This design was run with a modified .lib file in place of the original IHP SG13G2 PDK's. Gate delays, capacitances and power were changed (see the excerpt below), so these are not the results of the original IHP SG13G2. The PDK's .lef, .gds and wire RC files are unchanged.

### src/rtl/phase_pkg.sv
// Shared types, constants and the instruction-length clamp for the phase sequencer.
package phase_pkg;

  localparam int unsigned NPHASE = 10;
  localparam int unsigned MINLEN = 2;
  localparam int unsigned MAXLEN = 10;
  localparam int unsigned CNT_W  = 4;

  typedef enum logic [1:0] {
    RUN    = 2'd0,
    HALTED = 2'd1,
    STEP   = 2'd2
  } state_e;

  // Lengths below MINLEN stretch up; above MAXLEN saturate at one full decade.
  function automatic logic [CNT_W-1:0] clamp_len(input logic [CNT_W-1:0] l);
    if (l < CNT_W'(MINLEN)) return CNT_W'(MINLEN);
    if (l > CNT_W'(MAXLEN)) return CNT_W'(MAXLEN);
    return l;
  endfunction

endpackage

### src/rtl/phase_sequencer_if.sv
// Control/status bundle between the phase sequencer and its controller (decode logic, debug panel).
interface phase_sequencer_if;
  import phase_pkg::*;

  logic              _stall;
  logic [CNT_W-1:0]  len;
  logic              halt_req;
  logic              step;
  logic [NPHASE-1:0] phase;
  logic              _co;
  logic              _last;
  logic              halted;

  modport master (
    output _stall, len, halt_req, step,
    input  phase, _co, _last, halted
  );

  modport slave (
    input  _stall, len, halt_req, step,
    output phase, _co, _last, halted
  );
endinterface

### src/rtl/phase_counter.sv
// Decade counter 0..9 with async/sync clear and enable; registered one-hot phase and carry.
module phase_counter
  import phase_pkg::*;
(
  input  logic              clk,
  input  logic              rst_n,
  input  logic              clr_i,
  input  logic              en_i,
  output logic [CNT_W-1:0]  count_o,
  output logic [CNT_W-1:0]  count_nxt_c,
  output logic [NPHASE-1:0] phase_o,
  output logic              co_o
);

  logic [CNT_W-1:0]  count_q, count_d;
  logic [NPHASE-1:0] phase_q, phase_d;
  logic              co_q, co_d;

  always_comb begin
    count_d = count_q;
    if (clr_i) begin
      count_d = '0;
    end else if (en_i) begin
      count_d = (count_q == CNT_W'(NPHASE - 1)) ? '0 : count_q + CNT_W'(1);
    end
    phase_d = NPHASE'(1) << count_d;
    co_d    = (count_d < CNT_W'(NPHASE / 2));
  end

  always_ff @(posedge clk or negedge rst_n) begin
    if (!rst_n) begin
      count_q <= '0;
      phase_q <= NPHASE'(1);
      co_q    <= 1'b1;
    end else begin
      count_q <= count_d;
      phase_q <= phase_d;
      co_q    <= co_d;
    end
  end

  assign count_o     = count_q;
  assign count_nxt_c = count_d;
  assign phase_o     = phase_q;
  assign co_o        = co_q;

endmodule

### src/rtl/phase_sequencer.sv
// Instruction phase sequencer: per-instruction length, stall, and halt/single-step at instruction boundaries.
module phase_sequencer
  import phase_pkg::*;
#(
  parameter int unsigned RESET_LEN = 10
) (
  input  logic             clk,
  input  logic             _mr,
  phase_sequencer_if.slave bus
);

  state_e           state_q, state_d;
  logic [CNT_W-1:0] len_q, len_d;
  logic [CNT_W-1:0] count, count_nxt;
  logic             last_n_q, last_n_d;
  logic             halted_q, halted_d;
  logic             clr, en, is_last;

  phase_counter u_counter (
    .clk         (clk),
    .rst_n       (_mr),
    .clr_i       (clr),
    .en_i        (en),
    .count_o     (count),
    .count_nxt_c (count_nxt),
    .phase_o     (bus.phase),
    .co_o        (bus._co)
  );

  // Phase 0 is never last since the minimum length is 2.
  assign is_last = (count == len_q - CNT_W'(1)) && (count != '0);

  always_comb begin
    state_d = state_q;
    len_d   = len_q;
    clr     = 1'b0;
    en      = 1'b0;
    if (bus._stall) begin
      unique case (state_q)
        RUN, STEP: begin
          if (is_last) begin
            clr     = 1'b1;
            state_d = ((state_q == STEP) || bus.halt_req) ? HALTED : RUN;
          end else begin
            en = 1'b1;
            if (count == '0) len_d = clamp_len(bus.len);
          end
        end
        HALTED: begin
          if (!bus.halt_req)  state_d = RUN;
          else if (bus.step)  state_d = STEP;
        end
        default: state_d = RUN;
      endcase
    end
  end

  // Status outputs are precomputed from next-state so they line up with the registered phase.
  assign last_n_d = !((count_nxt == len_d - CNT_W'(1)) && (count_nxt != '0));
  assign halted_d = (state_d == HALTED);

  always_ff @(posedge clk or negedge _mr) begin
    if (!_mr) begin
      state_q  <= RUN;
      len_q    <= CNT_W'(RESET_LEN);
      last_n_q <= 1'b1;
      halted_q <= 1'b0;
    end else begin
      state_q  <= state_d;
      len_q    <= len_d;
      last_n_q <= last_n_d;
      halted_q <= halted_d;
    end
  end

  assign bus._last  = last_n_q;
  assign bus.halted = halted_q;

endmodule

### src/flat_wrapper.sv
// flat-port wrapper written by rule: the top's interface ports become plain ports
module phase_sequencer_flat import phase_pkg::*;
#(
  parameter int unsigned RESET_LEN = 10
)
  (clk, _mr, bus__stall, bus_len, bus_halt_req, bus_step, bus_phase, bus__co, bus__last, bus_halted);
  phase_sequencer_if bus_i ();
  input  logic clk;
  input  logic _mr;
  input wire logic [$bits(bus_i._stall)-1:0] bus__stall;
  input wire logic [$bits(bus_i.len)-1:0] bus_len;
  input wire logic [$bits(bus_i.halt_req)-1:0] bus_halt_req;
  input wire logic [$bits(bus_i.step)-1:0] bus_step;
  output wire logic [$bits(bus_i.phase)-1:0] bus_phase;
  output wire logic [$bits(bus_i._co)-1:0] bus__co;
  output wire logic [$bits(bus_i._last)-1:0] bus__last;
  output wire logic [$bits(bus_i.halted)-1:0] bus_halted;
  assign bus_i._stall = bus__stall;
  assign bus_i.len = bus_len;
  assign bus_i.halt_req = bus_halt_req;
  assign bus_i.step = bus_step;
  assign bus_phase = bus_i.phase;
  assign bus__co = bus_i._co;
  assign bus__last = bus_i._last;
  assign bus_halted = bus_i.halted;
  phase_sequencer #(.RESET_LEN(RESET_LEN)) u_core (.clk(clk), ._mr(_mr), .bus(bus_i));
endmodule
### config.mk
export PLATFORM = ihp-sg13g2
export DESIGN_NAME = phase_sequencer_flat
export DESIGN_NICKNAME = d
export VERILOG_FILES = /design/src/rtl/phase_pkg.sv /design/src/rtl/phase_sequencer_if.sv /design/src/rtl/phase_counter.sv /design/src/rtl/phase_sequencer.sv /design/src/flat_wrapper.sv
export SDC_FILE = /design/constraint.sdc
export NUM_CORES = 1
export LEC_CHECK = 0
export BUFFER_PORTS_ARGS = -buffer_cell sg13g2_buf_1
export CAP_MARGIN = 20
export CORE_MARGIN = 20
export CORE_UTILIZATION = 57
export CTS_BUF_LIST = sg13g2_buf_4 sg13g2_buf_8
export DETAILED_ROUTE_END_ITERATION = 7
export HOLD_SLACK_MARGIN = 0.12
export LIB_FILES = /design/modified/sg13g2_stdcell_typ_1p20V_25C.lib
export PLACE_DENSITY_LB_ADDON = 0.15
export SYNTH_ARGS = -nofsm -noshare
export SYNTH_HDL_FRONTEND = slang
export SYNTH_SLANG_ARGS = --single-unit
### constraint.sdc
create_clock -name clk -period 2.7 [get_ports clk]
set_input_delay 0.27 -clock clk [delete_from_list [all_inputs] [get_ports clk]]
set_output_delay 0.27 -clock clk [all_outputs]
set_load 0.05 [all_outputs]
### ihp-sg13g2_excerpts/config.mk
# Excerpt of ihp-sg13g2/config.mk
# The design's config.mk overrides what is set with ?=.
export DONT_USE_CELLS += \
sg13g2_lgcp_1 \
sg13g2_sighold \
sg13g2_slgcp_1 \
sg13g2_dfrbp_2
export IO_PLACER_V ?= Metal2
export IO_PLACER_H ?= Metal3
export CORE_MARGIN ?= 17.5
export PLACE_DENSITY ?= 0.65
export MIN_ROUTING_LAYER    ?= Metal2
export MAX_ROUTING_LAYER    ?= Metal5
### ihp-sg13g2_excerpts/tech.lef
# Excerpt of ihp-sg13g2/lef/sg13g2_tech.lef
LAYER Metal1
  TYPE ROUTING ;
  DIRECTION HORIZONTAL ;
  PITCH 0.42 ;
  WIDTH 0.16 ;
END Metal1
LAYER Metal2
  TYPE ROUTING ;
  DIRECTION VERTICAL ;
  PITCH 0.48 ;
  WIDTH 0.20 ;
END Metal2
LAYER Metal3
  TYPE ROUTING ;
  DIRECTION HORIZONTAL ;
  PITCH 0.42 ;
  WIDTH 0.20 ;
END Metal3
LAYER Metal4
  TYPE ROUTING ;
  DIRECTION VERTICAL ;
  PITCH 0.48 ;
  WIDTH 0.20 ;
END Metal4
LAYER Metal5
  TYPE ROUTING ;
  DIRECTION HORIZONTAL ;
  PITCH 0.42 ;
  WIDTH 0.20 ;
END Metal5
# Excerpt of ihp-sg13g2/lef/sg13g2_stdcell.lef
SITE CoreSite
  CLASS CORE ;
  SIZE 0.48 BY 3.78 ;
END CoreSite
### ihp-sg13g2_excerpts/setRC.tcl
# Excerpt of ihp-sg13g2/setRC.tcl
# kohm/um and pF/um, for estimates until the routed wires are extracted.
set_layer_rc -layer Metal2 -resistance 2.53519E-03 -capacitance 1.69121E-04
set_layer_rc -layer Metal3 -resistance 1.54329E-03 -capacitance 1.82832E-04
set_layer_rc -layer Metal4 -resistance 6.31424E-04 -capacitance 1.66454E-04
set_layer_rc -layer Metal5 -resistance 6.84051E-04 -capacitance 8.57431E-05
set_wire_rc -signal -resistance 2.07259E-03 -capacitance 1.73072E-04
set_wire_rc -clock -resistance 2.48603E-03 -capacitance 1.44812E-04
### ihp-sg13g2_excerpts/modified/cells.lib
/* modified .lib (not the original values) */
/* Excerpt of the modified library that the flow read. It holds, for a selection of cell families,
   the type with the most instances after synthesis (run 1). It also covers part of the worst setup
   path after layout (run 1). Some of that path's arcs have their delay table, with only the index
   points near the path's slews and loads. Where several tables fit an arc's edges, the slowest sets
   its delay; tables that set no delay on this path are left out. Further tables are examples, with
   their first few index points only. Everything else is left out. */
/* /design/modified/sg13g2_stdcell_typ_1p20V_25C.lib (modified) */
library (sg13g2_stdcell_typ_1p20V_25C) {
  delay_model : table_lookup;
  capacitive_load_unit (1,pf);
  leakage_power_unit : "1pW";
  time_unit : "1ns";
  voltage_unit : "1V";
  input_threshold_pct_fall : 50;
  input_threshold_pct_rise : 50;
  nom_voltage : 1.2;
  output_threshold_pct_fall : 50;
  output_threshold_pct_rise : 50;
  slew_lower_threshold_pct_fall : 20;
  slew_lower_threshold_pct_rise : 20;
  slew_upper_threshold_pct_fall : 80;
  slew_upper_threshold_pct_rise : 80;
  power_lut_template (POWER_7x7ds1) {
    variable_1 : input_transition_time;
    variable_2 : total_output_net_capacitance;
  }
  lu_table_template (TIMING_DELAY_7x7ds1) {
    variable_1 : input_net_transition;
    variable_2 : total_output_net_capacitance;
  }
  power_lut_template (passive_POWER_7x1ds1) {
    variable_1 : input_transition_time;
  }
  cell (sg13g2_a21oi_1) {
    area : 9.072;
    cell_leakage_power : 105.319;
    pin (Y) {
      direction : "output";
      function : "!((A1*A2)+B1)";
    }
    pin (A1) {
      direction : "input";
      capacitance : 0.00298378;
    }
    pin (A2) {
      direction : "input";
      capacitance : 0.003019;
    }
    pin (B1) {
      direction : "input";
      capacitance : 0.00284951;
    }
  }
  cell (sg13g2_a221oi_1) {
    area : 14.5152;
    pin (Y) {
      direction : "output";
      function : "!((A1*A2)+(B1*B2)+C1)";
      timing () {
        related_pin : "C1";
        timing_sense : negative_unate;
        timing_type : combinational;
        when : "(A1 * !A2 * !B1 * !B2)";
        cell_fall (TIMING_DELAY_7x7ds1) {
          index_1 ("0.0966, 0.174, 0.3294");
          index_2 ("0.001, 0.0234");
          values ( \
            "0.0567687, 0.139198", \
            "0.0721512, 0.17885", \
            "0.0922394, 0.238663" \
          );
        }
      }
      timing () {
        related_pin : "C1";
        timing_sense : negative_unate;
        timing_type : combinational;
        when : "(!A1 * !A2 * B1 * !B2)";
        cell_rise (TIMING_DELAY_7x7ds1) {
          index_1 ("0.0186, 0.0966");
          index_2 ("0.001, 0.0234");
          values ( \
            "0.068744, 0.25751", \
            "0.100834, 0.294003" \
          );
        }
      }
    }
    pin (A1) {
      direction : "input";
      capacitance : 0.00293688;
    }
    pin (A2) {
      direction : "input";
      capacitance : 0.00297245;
    }
    pin (B1) {
      direction : "input";
      capacitance : 0.00289528;
    }
    pin (B2) {
      direction : "input";
      capacitance : 0.00299038;
    }
    pin (C1) {
      direction : "input";
      capacitance : 0.00282734;
    }
  }
  cell (sg13g2_and2_1) {
    area : 9.072;
    cell_leakage_power : 89.4465;
    pin (X) {
      direction : "output";
      function : "(A*B)";
      timing () {
        related_pin : "A";
        timing_sense : positive_unate;
        timing_type : combinational;
        cell_rise (TIMING_DELAY_7x7ds1) {
          index_1 ("0.0186, 0.0966, 0.174");
          index_2 ("0.001, 0.0234");
          values ( \
            "0.0749162, 0.152643", \
            "0.111291, 0.190117", \
            "0.13516, 0.21492" \
          );
        }
      }
    }
    pin (A) {
      direction : "input";
      capacitance : 0.00269511;
    }
    pin (B) {
      direction : "input";
      capacitance : 0.00268829;
    }
  }
  cell (sg13g2_buf_1) {
    area : 7.2576;
    cell_leakage_power : 93.7694;
    pin (X) {
      direction : "output";
      function : "A";
      timing () {
        related_pin : "A";
        timing_sense : positive_unate;
        timing_type : combinational;
        cell_rise (TIMING_DELAY_7x7ds1) {
          index_1 ("0.0186, 0.0966");
          index_2 ("0.001, 0.0234");
          values ( \
            "0.0591441, 0.137225", \
            "0.0987394, 0.177581" \
          );
        }
      }
    }
    pin (A) {
      direction : "input";
      capacitance : 0.00230866;
    }
  }
  cell (sg13g2_dfrbpq_1) {
    area : 48.9888;
    cell_leakage_power : 428.833;
    pin (Q) {
      direction : "output";
      function : "IQ";
      timing () {
        related_pin : "CLK";
        timing_sense : non_unate;
        timing_type : rising_edge;
        cell_rise (TIMING_DELAY_7x7ds1) {
          index_1 ("0.0186, 0.0966");
          index_2 ("0.001, 0.0234");
          values ( \
            "0.24072, 0.341196", \
            "0.29858, 0.399941" \
          );
        }
      }
    }
    pin (CLK) {
      direction : "input";
      capacitance : 0.00307434;
      internal_power () {
        rise_power (passive_POWER_7x1ds1) {
          index_1 ("0.0186, 0.0966, 0.174");
          values ( \
            "0.013919, 0.0134322, 0.0134655" \
          );
        }
      }
    }
    pin (D) {
      direction : "input";
      capacitance : 0.00157578;
    }
    pin (RESET_B) {
      direction : "input";
      capacitance : 0.00564619;
    }
    ff (IQ,IQN) {
      clear : "RESET_B'";
      clocked_on : "CLK";
      next_state : "D";
    }
  }
  cell (sg13g2_inv_1) {
    area : 5.4432;
    cell_leakage_power : 64.8933;
    pin (Y) {
      direction : "output";
      function : "!(A)";
      timing () {
        related_pin : "A";
        timing_sense : negative_unate;
        timing_type : combinational;
        cell_rise (TIMING_DELAY_7x7ds1) {
          index_1 ("0.0186, 0.0966, 0.174");
          index_2 ("0.001, 0.0234");
          values ( \
            "0.0257059, 0.106121", \
            "0.0497917, 0.159224", \
            "0.0618241, 0.201288" \
          );
        }
      }
    }
    pin (A) {
      direction : "input";
      capacitance : 0.00295347;
    }
  }
  cell (sg13g2_mux2_1) {
    area : 18.144;
    cell_leakage_power : 231.559;
    pin (X) {
      direction : "output";
      function : "(!S*A0)+(S*A1)";
      timing () {
        related_pin : "A0";
        timing_sense : positive_unate;
        timing_type : combinational;
        cell_rise (TIMING_DELAY_7x7ds1) {
          index_1 ("0.0186, 0.0966");
          index_2 ("0.001, 0.0234");
          values ( \
            "0.0956479, 0.181146", \
            "0.138643, 0.224544" \
          );
        }
      }
    }
    pin (A0) {
      direction : "input";
      capacitance : 0.00275274;
    }
    pin (A1) {
      direction : "input";
      capacitance : 0.00285576;
    }
    pin (S) {
      direction : "input";
      capacitance : 0.00499981;
    }
  }
  cell (sg13g2_nand2_1) {
    area : 7.2576;
    cell_leakage_power : 56.0595;
    pin (Y) {
      direction : "output";
      function : "!(A*B)";
      timing () {
        related_pin : "A";
        timing_sense : negative_unate;
        timing_type : combinational;
        cell_rise (TIMING_DELAY_7x7ds1) {
          index_1 ("0.0186, 0.0966");
          index_2 ("0.001, 0.0234");
          values ( \
            "0.0245354, 0.0938091", \
            "0.047202, 0.139874" \
          );
        }
      }
      internal_power () {
        related_pin : "B";
        rise_power (POWER_7x7ds1) {
          index_1 ("0.0186, 0.0966, 0.174");
          index_2 ("0.001, 0.0234, 0.039");
          values ( \
            "0.0025895, 0.00278536, 0.0027526", \
            "0.00238699, 0.00260465, 0.00261155", \
            "0.00254143, 0.00252279, 0.00257205" \
          );
        }
      }
    }
    pin (A) {
      direction : "input";
      capacitance : 0.00389601;
    }
    pin (B) {
      direction : "input";
      capacitance : 0.00402046;
    }
  }
  cell (sg13g2_nor2_1) {
    area : 7.2576;
    cell_leakage_power : 82.0943;
    pin (Y) {
      direction : "output";
      function : "!(A+B)";
      timing () {
        related_pin : "B";
        timing_sense : negative_unate;
        timing_type : combinational;
        cell_fall (TIMING_DELAY_7x7ds1) {
          index_1 ("0.0966, 0.174, 0.3294");
          index_2 ("0.001, 0.0234, 0.039");
          values ( \
            "0.0539956, 0.149726, 0.196489", \
            "0.0681795, 0.192696, 0.247735", \
            "0.0860865, 0.256949, 0.327882" \
          );
        }
      }
    }
    pin (A) {
      direction : "input";
      capacitance : 0.00282783;
    }
    pin (B) {
      direction : "input";
      capacitance : 0.00271473;
    }
  }
  cell (sg13g2_nor2_2) {
    area : 10.8864;
    pin (Y) {
      direction : "output";
      function : "!(A+B)";
      timing () {
        related_pin : "B";
        timing_sense : negative_unate;
        timing_type : combinational;
        cell_fall (TIMING_DELAY_7x7ds1) {
          index_1 ("0.3294, 0.6408");
          index_2 ("0.001, 0.0234, 0.039");
          values ( \
            "0.0757225, 0.187942, 0.235681", \
            "0.0947117, 0.253186, 0.321635" \
          );
        }
      }
    }
    pin (A) {
      direction : "input";
      capacitance : 0.00539709;
    }
    pin (B) {
      direction : "input";
      capacitance : 0.00521202;
    }
  }
  cell (sg13g2_o21ai_1) {
    area : 9.072;
    cell_leakage_power : 157.034;
    pin (Y) {
      direction : "output";
      function : "!((A1+A2)*B1)";
      timing () {
        related_pin : "A1";
        timing_sense : negative_unate;
        timing_type : combinational;
        cell_rise (TIMING_DELAY_7x7ds1) {
          index_1 ("0.0966, 0.174");
          index_2 ("0.001, 0.0234");
          values ( \
            "0.137302, 0.368686", \
            "0.163993, 0.408622" \
          );
        }
      }
      internal_power () {
        related_pin : "B1";
        rise_power (POWER_7x7ds1) {
          index_1 ("0.0186, 0.0966, 0.174");
          index_2 ("0.001, 0.0234, 0.039");
          values ( \
            "0.00262373, 0.00341938, 0.00340757", \
            "0.00238613, 0.00305371, 0.00311408", \
            "0.00261584, 0.0028296, 0.00304085" \
          );
        }
      }
    }
    pin (A1) {
      direction : "input";
      capacitance : 0.00340527;
    }
    pin (A2) {
      direction : "input";
      capacitance : 0.00337401;
    }
    pin (B1) {
      direction : "input";
      capacitance : 0.00324173;
    }
  }
  cell (sg13g2_or2_1) {
    area : 9.072;
    cell_leakage_power : 87.3202;
    pin (X) {
      direction : "output";
      function : "(A+B)";
      timing () {
        related_pin : "A";
        timing_sense : positive_unate;
        timing_type : combinational;
        cell_rise (TIMING_DELAY_7x7ds1) {
          index_1 ("0.0186, 0.0966, 0.174");
          index_2 ("0.001, 0.0234");
          values ( \
            "0.06764, 0.146809", \
            "0.112236, 0.192034", \
            "0.140996, 0.221837" \
          );
        }
      }
    }
    pin (A) {
      direction : "input";
      capacitance : 0.00237;
    }
    pin (B) {
      direction : "input";
      capacitance : 0.00220524;
    }
  }
  cell (sg13g2_xnor2_1) {
    area : 14.5152;
    cell_leakage_power : 183.081;
    pin (Y) {
      direction : "output";
      function : "!(A^B)";
    }
    pin (A) {
      direction : "input";
      capacitance : 0.00528448;
    }
    pin (B) {
      direction : "input";
      capacitance : 0.00478301;
    }
  }
  cell (sg13g2_xor2_1) {
    area : 14.5152;
    pin (X) {
      direction : "output";
      function : "(A^B)";
      timing () {
        related_pin : "B";
        timing_sense : positive_unate;
        timing_type : combinational;
        when : "!A";
        cell_rise (TIMING_DELAY_7x7ds1) {
          index_1 ("0.174, 0.3294");
          index_2 ("0.001, 0.0234");
          values ( \
            "0.249837, 0.50608", \
            "0.311452, 0.568324" \
          );
        }
      }
    }
    pin (A) {
      direction : "input";
      capacitance : 0.00540055;
    }
    pin (B) {
      direction : "input";
      capacitance : 0.00482747;
    }
  }
}
Results with the modified .lib:
The excerpt's cells in the synthesized netlist (run 1)
{"lib_cell": "dfrbpq_1", "count": 23, "total_area_um2": 1126.7}
{"lib_cell": "nand2_1", "count": 16, "total_area_um2": 116.1}
{"lib_cell": "o21ai_1", "count": 15, "total_area_um2": 136.1}
{"lib_cell": "nor2_1", "count": 11, "total_area_um2": 79.8}
{"lib_cell": "inv_1", "count": 7, "total_area_um2": 38.1}
{"lib_cell": "a21oi_1", "count": 6, "total_area_um2": 54.4}
{"lib_cell": "xnor2_1", "count": 5, "total_area_um2": 72.6}
{"lib_cell": "and2_1", "count": 4, "total_area_um2": 36.3}
{"lib_cell": "or2_1", "count": 4, "total_area_um2": 36.3}
{"lib_cell": "buf_1", "count": 4, "total_area_um2": 29.0}
{"lib_cell": "a221oi_1", "count": 3, "total_area_um2": 43.5}
{"lib_cell": "mux2_1", "count": 2, "total_area_um2": 36.3}
{"lib_cell": "xor2_1", "count": 1, "total_area_um2": 14.5}
{"lib_cell": "nor2_2", "count": 1, "total_area_um2": 10.9}
{"lib_cell": "types not in the excerpt (13)", "count": 40, "total_area_um2": 411.8}
{"lib_cell": "total", "count": 142, "total_area_um2": 2242.5}

Cell delays on the worst setup path of the routed design (run 1)
Loads are pin plus wire capacitance. Wire resistance can move a delay away from a plain table lookup.
{"block": "layout_path_start", "path_kind": "flip-flop to flip-flop", "launch_clock_arrival_ns": 0.2342}
{"lib_cell": "dfrbpq_1", "pins": "CLK->Q", "edge_in_out": "rise->rise", "input_wire_delay_ns": 0.0000, "input_slew_ns": 0.0527, "fanout": 4, "load_cap_pF": 0.0231, "cell_delay_ns": 0.3653}
{"lib_cell": "xnor2_1", "pins": "A->Y", "edge_in_out": "rise->rise", "input_wire_delay_ns": 0.0003, "input_slew_ns": 0.1541, "fanout": 3, "load_cap_pF": 0.0126, "cell_delay_ns": 0.3325}
{"lib_cell": "nor2_1", "pins": "B->Y", "edge_in_out": "rise->fall", "input_wire_delay_ns": 0.0001, "input_slew_ns": 0.2790, "fanout": 1, "load_cap_pF": 0.0039, "cell_delay_ns": 0.1003}
{"lib_cell": "a221oi_1", "pins": "A2->Y", "edge_in_out": "fall->rise", "input_wire_delay_ns": 0.0000, "input_slew_ns": 0.0755, "fanout": 4, "load_cap_pF": 0.0185, "cell_delay_ns": 0.3356}
{"lib_cell": "nor2_2", "pins": "B->Y", "edge_in_out": "rise->fall", "input_wire_delay_ns": 0.0002, "input_slew_ns": 0.3310, "fanout": 5, "load_cap_pF": 0.0270, "cell_delay_ns": 0.1991}
{"lib_cell": "o21ai_1", "pins": "A1->Y", "edge_in_out": "fall->rise", "input_wire_delay_ns": 0.0004, "input_slew_ns": 0.1390, "fanout": 3, "load_cap_pF": 0.0158, "cell_delay_ns": 0.3094}
{"lib_cell": "xor2_1", "pins": "B->X", "edge_in_out": "rise->rise", "input_wire_delay_ns": 0.0003, "input_slew_ns": 0.2731, "fanout": 2, "load_cap_pF": 0.0078, "cell_delay_ns": 0.3674}
{"lib_cell": "a221oi_1", "pins": "C1->Y", "edge_in_out": "rise->fall", "input_wire_delay_ns": 0.0000, "input_slew_ns": 0.2128, "fanout": 1, "load_cap_pF": 0.0034, "cell_delay_ns": 0.0894}
{"lib_cell": "a221oi_1", "pins": "C1->Y", "edge_in_out": "fall->rise", "input_wire_delay_ns": 0.0000, "input_slew_ns": 0.0926, "fanout": 1, "load_cap_pF": 0.0021, "cell_delay_ns": 0.1085}
{"block": "layout_capture", "arrival_time_ns": 2.4432, "t_required_ns": 2.7202, "setup_slack_ns": 0.2770}

Results with the modified .lib:
==> impl_metrics.env, run 1 <==
export IMPL_io_pins=22
export IMPL_track_usage_pct=5.82
export IMPL_synth_nets=151
export IMPL_drv_slew=0
export IMPL_slew_headroom_pct=86.3
export IMPL_io_buffers=21
export IMPL_final_antenna_net_count=0
export IMPL_cts_tree="done"
export IMPL_end_kind="flip-flop"
export IMPL_placed_cells=170
export IMPL_grt_ovfl_total=0
export IMPL_synthDistinctLibCells=27
export IMPL_vdd_drop_max_mv=5.70
export IMPL_tap_cells=0
export IMPL_place_worst_setup_slack_ps=353
export IMPL_dieHeight_um=103
export IMPL_hold_buffers=0
export IMPL_drt_first_pass_iters=4
export IMPL_power_per_cell_area_nw_per_um2=632
export IMPL_netlist_area_um2=2240
export IMPL_slowest_delay_ps=370
export IMPL_clockRootBuffer="buf_4"
export IMPL_cp_slowest_cell="dfrbpq_1"
export IMPL_clockBufferDepth=2
export IMPL_routed_wl_metal3_um=1760
export IMPL_final_area_um2=2520
export IMPL_power_leakage_nw=87.7
export IMPL_wl_metal4_um=272
export IMPL_hold_ws_ps=342
export IMPL_synthCells=142
export IMPL_tns_ps=0
export IMPL_dp_final_hpwl_um=3250
export IMPL_diodes=0
export IMPL_routedWlPerCell_um=23.9
export IMPL_place_area_um2=2440
export IMPL_finalCriticalPeriod_ps=2420
export IMPL_fin_util_pct=71.3
export IMPL_wl_um=4210
export IMPL_drive_above_1_share_pct=4.55
export IMPL_cts_resized=0
export IMPL_critPathArrivalTime_ps=2440
export IMPL_cts_setup_buffers=0
export IMPL_initial_core_util_pct=63.4
export IMPL_drc_errors=0
export IMPL_metal2_length_um=2180
export IMPL_antenna_found_initial=0
export IMPL_maxCapViolations=0
export IMPL_syn2layout_area_growth_pct=12.5
export IMPL_grt_max_degree=9
export IMPL_vias_per_cell=6.28
export IMPL_min_path_type="input pin to flip-flop"
export IMPL_worst_slew_pin_transition_ps=342
export IMPL_cts_sinks=23
export IMPL_first_global_vias=1104
export IMPL_total_power_mw=1.59
export IMPL_crit_type="flip-flop to flip-flop"
export IMPL_place_congestion=0.517
export IMPL_yosysSeqAreaShare_pct=50.2
export IMPL_setup_violations_final=0
export IMPL_fill_cells=171
export IMPL_vias=1106
export IMPL_hold_viol=0
export IMPL_worst_slack_ps=277
export IMPL_final_nets=186
export IMPL_path_max_fanout=5
export IMPL_required_ps=2720
export IMPL_post_route_period_util_pct=89.7
export IMPL_fp_dieW_um=103
export IMPL_grt_pass1_wl_um=6780
export IMPL_ys_ff_latch=23
export IMPL_fin_cells=176
export IMPL_path_cells="xnor2_1 > nor2_1 > a221oi_1 > nor2_2 > o21ai_1 > xor2_1 > a221oi_1 > a221oi_1"
export IMPL_cts_max_level=2
export IMPL_status="complete, no violations"
export IMPL_rows=15
export IMPL_startpoint_type="flip-flop"
export IMPL_yosysWarnings=1
export IMPL_crit_path_frequent_cell="a221oi_1"
export IMPL_clock_fmax_ghz=0.413
export IMPL_drt_iter0_markers=67
export IMPL_clkSlewWorstSetupHoldPaths_ps=50
export IMPL_avgSynthCellArea_um2=15.8
export IMPL_cp_num_buf_inv=0
export IMPL_drv_fanout=0
export IMPL_cp_top_family="compound AO/OA/AOI/OAI gates"
export IMPL_clock_latency_ps=240
export IMPL_rsz0062_at_grt="false"
export IMPL_skew_ps=4.01
export IMPL_dieArea_um2=10600
export IMPL_core_area_um2=3540
export IMPL_cts_buffers=5
-- state kept, by name, indices dropped and copies added, names as in the netlist --
register and count:
u_core.bus._last 1, u_core.u_counter.count_o 4, u_core.u_counter.phase_o 10, u_core.bus.halted 1, u_core.len_q 4, u_core.u_counter.co_o 1, u_core.state_q 2
-- cell type report --
type / count / area, um2 / share of cell area (%)
clock buffers: 5 / 72.6 / 2.88
clock inverters: 1 / 5.44 / 0.216
inverters: 7 / 38.1 / 1.51
multi-input cells: 107 / 1040 / 41.2
flip-flops and latches: 23 / 1130 / 44.7
repair buffers: 33 / 240 / 9.50
-- routing by layer --
metal	up-vias	track usage, %	part of all wire [%]
Metal5	-	0	0
Metal4	0	0.594	6.5
Metal3	34	8.51	42
Metal2	498	15.1	52
Metal1	574	-	-
-- kinds of logic after synthesis --
kind of cell | share of synthesized area [%]
buf+inv | 3.40
mux | 1.62
xor+xnor | 3.88
flops | 50.2
simple gates | 28.4
compound gates | 12.5
-- Yosys cell counts --
master | instances | area [um2]
o21ai_1 | 15 | 136
or3_1 | 1 | 12.7
xor2_1 | 1 | 14.5
buf_1 | 4 | 29.0
dfrbpq_1 | 23 | 1130
a221oi_1 | 3 | 43.5
nor2b_1 | 6 | 54.4
a22oi_1 | 3 | 32.5
nor3_1 | 8 | 72.6
and3_1 | 3 | 38.1
nor2_2 | 1 | 10.9
nor4_1 | 3 | 32.7
nand2_2 | 1 | 10.9
xnor2_1 | 5 | 72.6
a21oi_1 | 6 | 54.4
mux2_1 | 2 | 36.3
and2_1 | 4 | 36.3
buf_2 | 1 | 9.07
or4_1 | 1 | 14.5
nand2_1 | 16 | 116
nand2b_1 | 8 | 72.6
or2_1 | 4 | 36.3
inv_1 | 7 | 38.1
a21o_1 | 1 | 12.7
nor4_2 | 1 | 21.8
nor2_1 | 11 | 79.8
nand3_1 | 3 | 27.2
-- report_power, final --
group / switching, mW / internal [mW] / total, mW
Combinational: 0.371 / 0.238 / 0.609
Sequential: 0.0613 / 0.770 / 0.832
Clock: 0.0745 / 0.0789 / 0.153
-- worst paths after layout --
path | start | to | slack [ps] | cells past startpoint
min in group asynchronous | _mr | u_core.u_counter.count_o[1] | 430 | 1
max reg2reg | u_core.u_counter.count_o[3] | u_core.bus._last | 280 | 8
max | u_core.u_counter.count_o[3] | u_core.bus._last | 280 | 8
min | bus_step | u_core.state_q[1] | 340 | 3
min reg2reg | u_core.u_counter.count_o[3] | u_core.u_counter.phase_o[3] | 520 | 1
max in group asynchronous | _mr | u_core.u_counter.phase_o[6] | 1660 | 3
-- tightest hold or removal path, cell delays in order --
cell and delay, ps:
buf_1 80, nand3_1 50, o21ai_1 110
-- cell usage in the layout, fill, tap and decap left out --
| cell type | netlist | routed |
|---|---|---|
| nor3_1 | 8 | 8 |
| a21o_1 | 1 | 1 |
| nor4_2 | 1 | 1 |
| nand3_1 | 3 | 3 |
| a221oi_1 | 3 | 3 |
| o21ai_1 | 15 | 15 |
| mux2_1 | 2 | 2 |
| a21oi_1 | 6 | 6 |
| or2_1 | 4 | 4 |
| and3_1 | 3 | 3 |
| xor2_1 | 1 | 1 |
| nor2_2 | 1 | 1 |
| dfrbpq_1 | 23 | 23 |
| nand2_1 | 16 | 16 |
| nand2b_1 | 8 | 8 |
| nand2_2 | 1 | 1 |
| nor4_1 | 3 | 3 |
| buf_4 | 0 | 5 |
| or4_1 | 1 | 1 |
| inv_1 | 7 | 8 |
| or3_1 | 1 | 1 |
| xnor2_1 | 5 | 5 |
| a22oi_1 | 3 | 3 |
| and2_1 | 4 | 4 |
| buf_1 | 4 | 33 |
| nor2b_1 | 6 | 6 |
| nor2_1 | 11 | 11 |
(Power assumes the default switching activity.)
==> run 2, diff against run 1 <==
--- a/config.mk
+++ b/config.mk
@@ -5,10 +5,11 @@
 export SDC_FILE = /design/constraint.sdc
 export NUM_CORES = 1
 export LEC_CHECK = 0
+export ABC_AREA = 1
 export BUFFER_PORTS_ARGS = -buffer_cell sg13g2_buf_1
 export CAP_MARGIN = 20
 export CORE_MARGIN = 20
-export CORE_UTILIZATION = 57
+export CORE_UTILIZATION = 58
 export CTS_BUF_LIST = sg13g2_buf_4 sg13g2_buf_8
 export DETAILED_ROUTE_END_ITERATION = 7
 export HOLD_SLACK_MARGIN = 0.12
Results with the modified .lib:
==> run 2 against run 1 <==
Compared with the run above:
- sequential cell count stayed put
- non-clock buffer count shrank 9
- sequential power grew 6.9%
- setup slack better by 370 ps
- design area grew 3.4%
- worst hold slack worse by 3.4 ps
- synthesized cell count increased by 29%
- critical path type unchanged
- critical endpoint unchanged
- largest cell class unchanged
==> impl_metrics.env, run 2 <==
export IMPL_tns_ps=0
export IMPL_switching_share_pct=35.9
export IMPL_netlist_area_um2=2360
export IMPL_cts_max_level=2
export IMPL_hold_buffers=0
export IMPL_finalCriticalPeriod_ps=2050
export IMPL_p_comb_share_pct=43.2
export IMPL_final_antenna_net_count=0
export IMPL_wl_um=4130
export IMPL_yosysSeqAreaShare_pct=47.8
export IMPL_intPower_mw=1.17
export IMPL_power_per_cell_area_nw_per_um2=703
export IMPL_required_ps=2750
export IMPL_largest_reg_flops=10
export IMPL_cts_setup_buffers=0
export IMPL_first_global_vias=1181
export IMPL_core_area_um2=3830
export IMPL_fin_util_pct=68.0
export IMPL_min_path_type="input pin to async pin"
export IMPL_cts_sinks=23
export IMPL_reg2reg_to="u_core.bus._last"
export IMPL_critPathArrivalTime_ps=2100
export IMPL_synth_common_cells="nand2_1, nor2_1, inv_1"
export IMPL_clockRootBuffer="buf_4"
export IMPL_grt_ovfl_total=0
export IMPL_synth_ff_type="dfrbpq_1"
export IMPL_ff_latch_area_um2=1130
export IMPL_io_pins=22
export IMPL_synthCells=183
export IMPL_worst_r2r_startpoint="u_core.u_counter.count_o[1]"
export IMPL_avgSynthCellArea_um2=12.9
export IMPL_synthDistinctLibCells=17
export IMPL_routedWlPerCell_um=19.4
export IMPL_dieHeight_um=104
export IMPL_multi_input_area_um2=1050
export IMPL_ys_ff_latch=23
export IMPL_regToRegSetupSlack_ps=650
export IMPL_final_nets=223
export IMPL_clock_fmax_ghz=0.487
export IMPL_worst_slew_pin_transition_ps=344
export IMPL_vdd_drop_max_mv=5.40
export IMPL_slew_headroom_pct=86.3
export IMPL_syn2layout_area_growth_pct=10.7
export IMPL_post_route_period_util_pct=76.1
export IMPL_drc_errors=0
export IMPL_p_sw_mw=0.659
export IMPL_drt_first_pass_iters=4
export IMPL_vias=1202
export IMPL_final_common_cell="nand2_1"
export IMPL_io_buffers=21
export IMPL_p_clk_share_pct=8.4
export IMPL_cts_tree="done"
export IMPL_setup_violations_final=0
export IMPL_place_congestion=0.486
export IMPL_clockBufferDepth=2
export IMPL_vias_per_cell=5.64
export IMPL_rsz0062_at_grt="false"
export IMPL_grt_pass1_wl_um=7100
export IMPL_worst_r2r_cell_count=11
export IMPL_rows=16
export IMPL_drt_iter0_markers=56
export IMPL_synth_most_common_cell="nand2_1"
export IMPL_tap_cells=0
export IMPL_seqPwrFrac_pct=48.5
export IMPL_drive_above_1_share_pct=9.39
export IMPL_diodes=0
export IMPL_clkSlewWorstSetupHoldPaths_ps=60
export IMPL_crit_type="flip-flop to flip-flop"
export IMPL_cts_resized=0
export IMPL_startpoint_type="flip-flop"
export IMPL_power_leakage_nw=105
export IMPL_yosys_area_top_type_share_pct=47.8
export IMPL_yosysWarnings=1
export IMPL_initial_core_util_pct=61.5
export IMPL_cts_buffers=5
export IMPL_clock_latency_ps=230
export IMPL_track_usage_pct=6.02
export IMPL_grt_max_degree=9
export IMPL_synth_area_leaders="dfrbpq_1, nand2_1, nor2_1, inv_1, nand3_1"
export IMPL_fp_dieW_um=104
export IMPL_hold_viol=0
export IMPL_synth_top_cell_by_area="dfrbpq_1"
export IMPL_skew_ps=7.83
export IMPL_antenna_found_initial=0
export IMPL_synth_nets=192
export IMPL_dieArea_um2=10800
export IMPL_drv_fanout=0
export IMPL_path_max_fanout=7
export IMPL_status="complete, no violations"
export IMPL_total_power_mw=1.83
export IMPL_end_kind="flip-flop"
export IMPL_final_cell_mix="nand2_1, nor2_1, inv_1"
export IMPL_dp_final_hpwl_um=3390
export IMPL_fill_cells=193
export IMPL_drv_slew=0
export IMPL_maxCapViolations=0
==> run 2: logic make-up (layout without fill, tap and decap cells) <==
kind of cell	after synthesis	after routing	synth area share, %
compound gates	12	12	4.93
buf+inv	31	61	7.55
flops	23	23	47.8
simple gates	117	117	39.7
==> run 2: critical path, cell delays in order (launching register included) <==
cell and delay, ps:
dfrbpq_1 380, nor2_1 210, nand2_1 130, nand2_1 80
a21oi_1 50, nand2_1 120, nor2_1 70, nor2b_1 150
nand3_1 350, nand3_1 140, nand3_1 110, nor2b_1 80
==> run 2: stage by stage <==
step / setup slack, ps / instances / cell area, um2 / hold slack, ps
2_1_floorplan: 998 / 183 / 2360 / 419
3_3_place_gp: 730 / 207 / 2530 / 522
3_5_place_dp: 652 / 207 / 2530 / 533
4_1_cts: 661 / 213 / 2610 / 338
5_1_grt: 375 / 213 / 2610 / 335
6_report: 646 / 213 / 2610 / 339
==> run 2: worst max path at each step <==
stage	startpoint	end	slack, ps	cells after the start
3_3_place_gp	bus__stall	u_core.bus._last	730	15
4_1_cts	u_core.u_counter.count_o[1]	u_core.bus._last	660	11
6_report	u_core.u_counter.count_o[1]	u_core.bus._last	650	11
3_5_place_dp	bus__stall	u_core.bus._last	650	13
2_1_floorplan	u_core.u_counter.count_o[1]	u_core.bus._last	1000	13
5_1_grt	u_core.len_q[1]	u_core.bus._last	370	12
==> run 2: final cells by class <==
cell class / count / share of cell area, %
Sequential cell: 23 / 43.2
Multi-Input combinational cell: 129 / 40.3
Inverter: 31 / 6.82
Timing Repair Buffer: 24 / 6.68
Clock buffer: 5 / 2.78
Clock inverter: 1 / 0.209
==> run 2: routing by layer <==
| metal | vias up | wire length, um | track usage, % |
|---|---|---|---|
| Metal5 | - | 0 | 0 |
| Metal4 | 0 | 239 | 0 |
| Metal3 | 47 | 1670 | 8.41 |
| Metal2 | 516 | 2220 | 16.8 |
| Metal1 | 639 | - | - |
==> run 2: power by group through the flow <==
stage               Sequential [mW]  Clock, mW  Combinational [mW]
floorplan                     0.974          0               0.546
global placement              0.895          0               0.770
detailed placement            0.899          0               0.789
CTS                           0.889      0.157               0.793
global route                  0.902      0.170               0.877
finish                        0.889      0.153               0.791
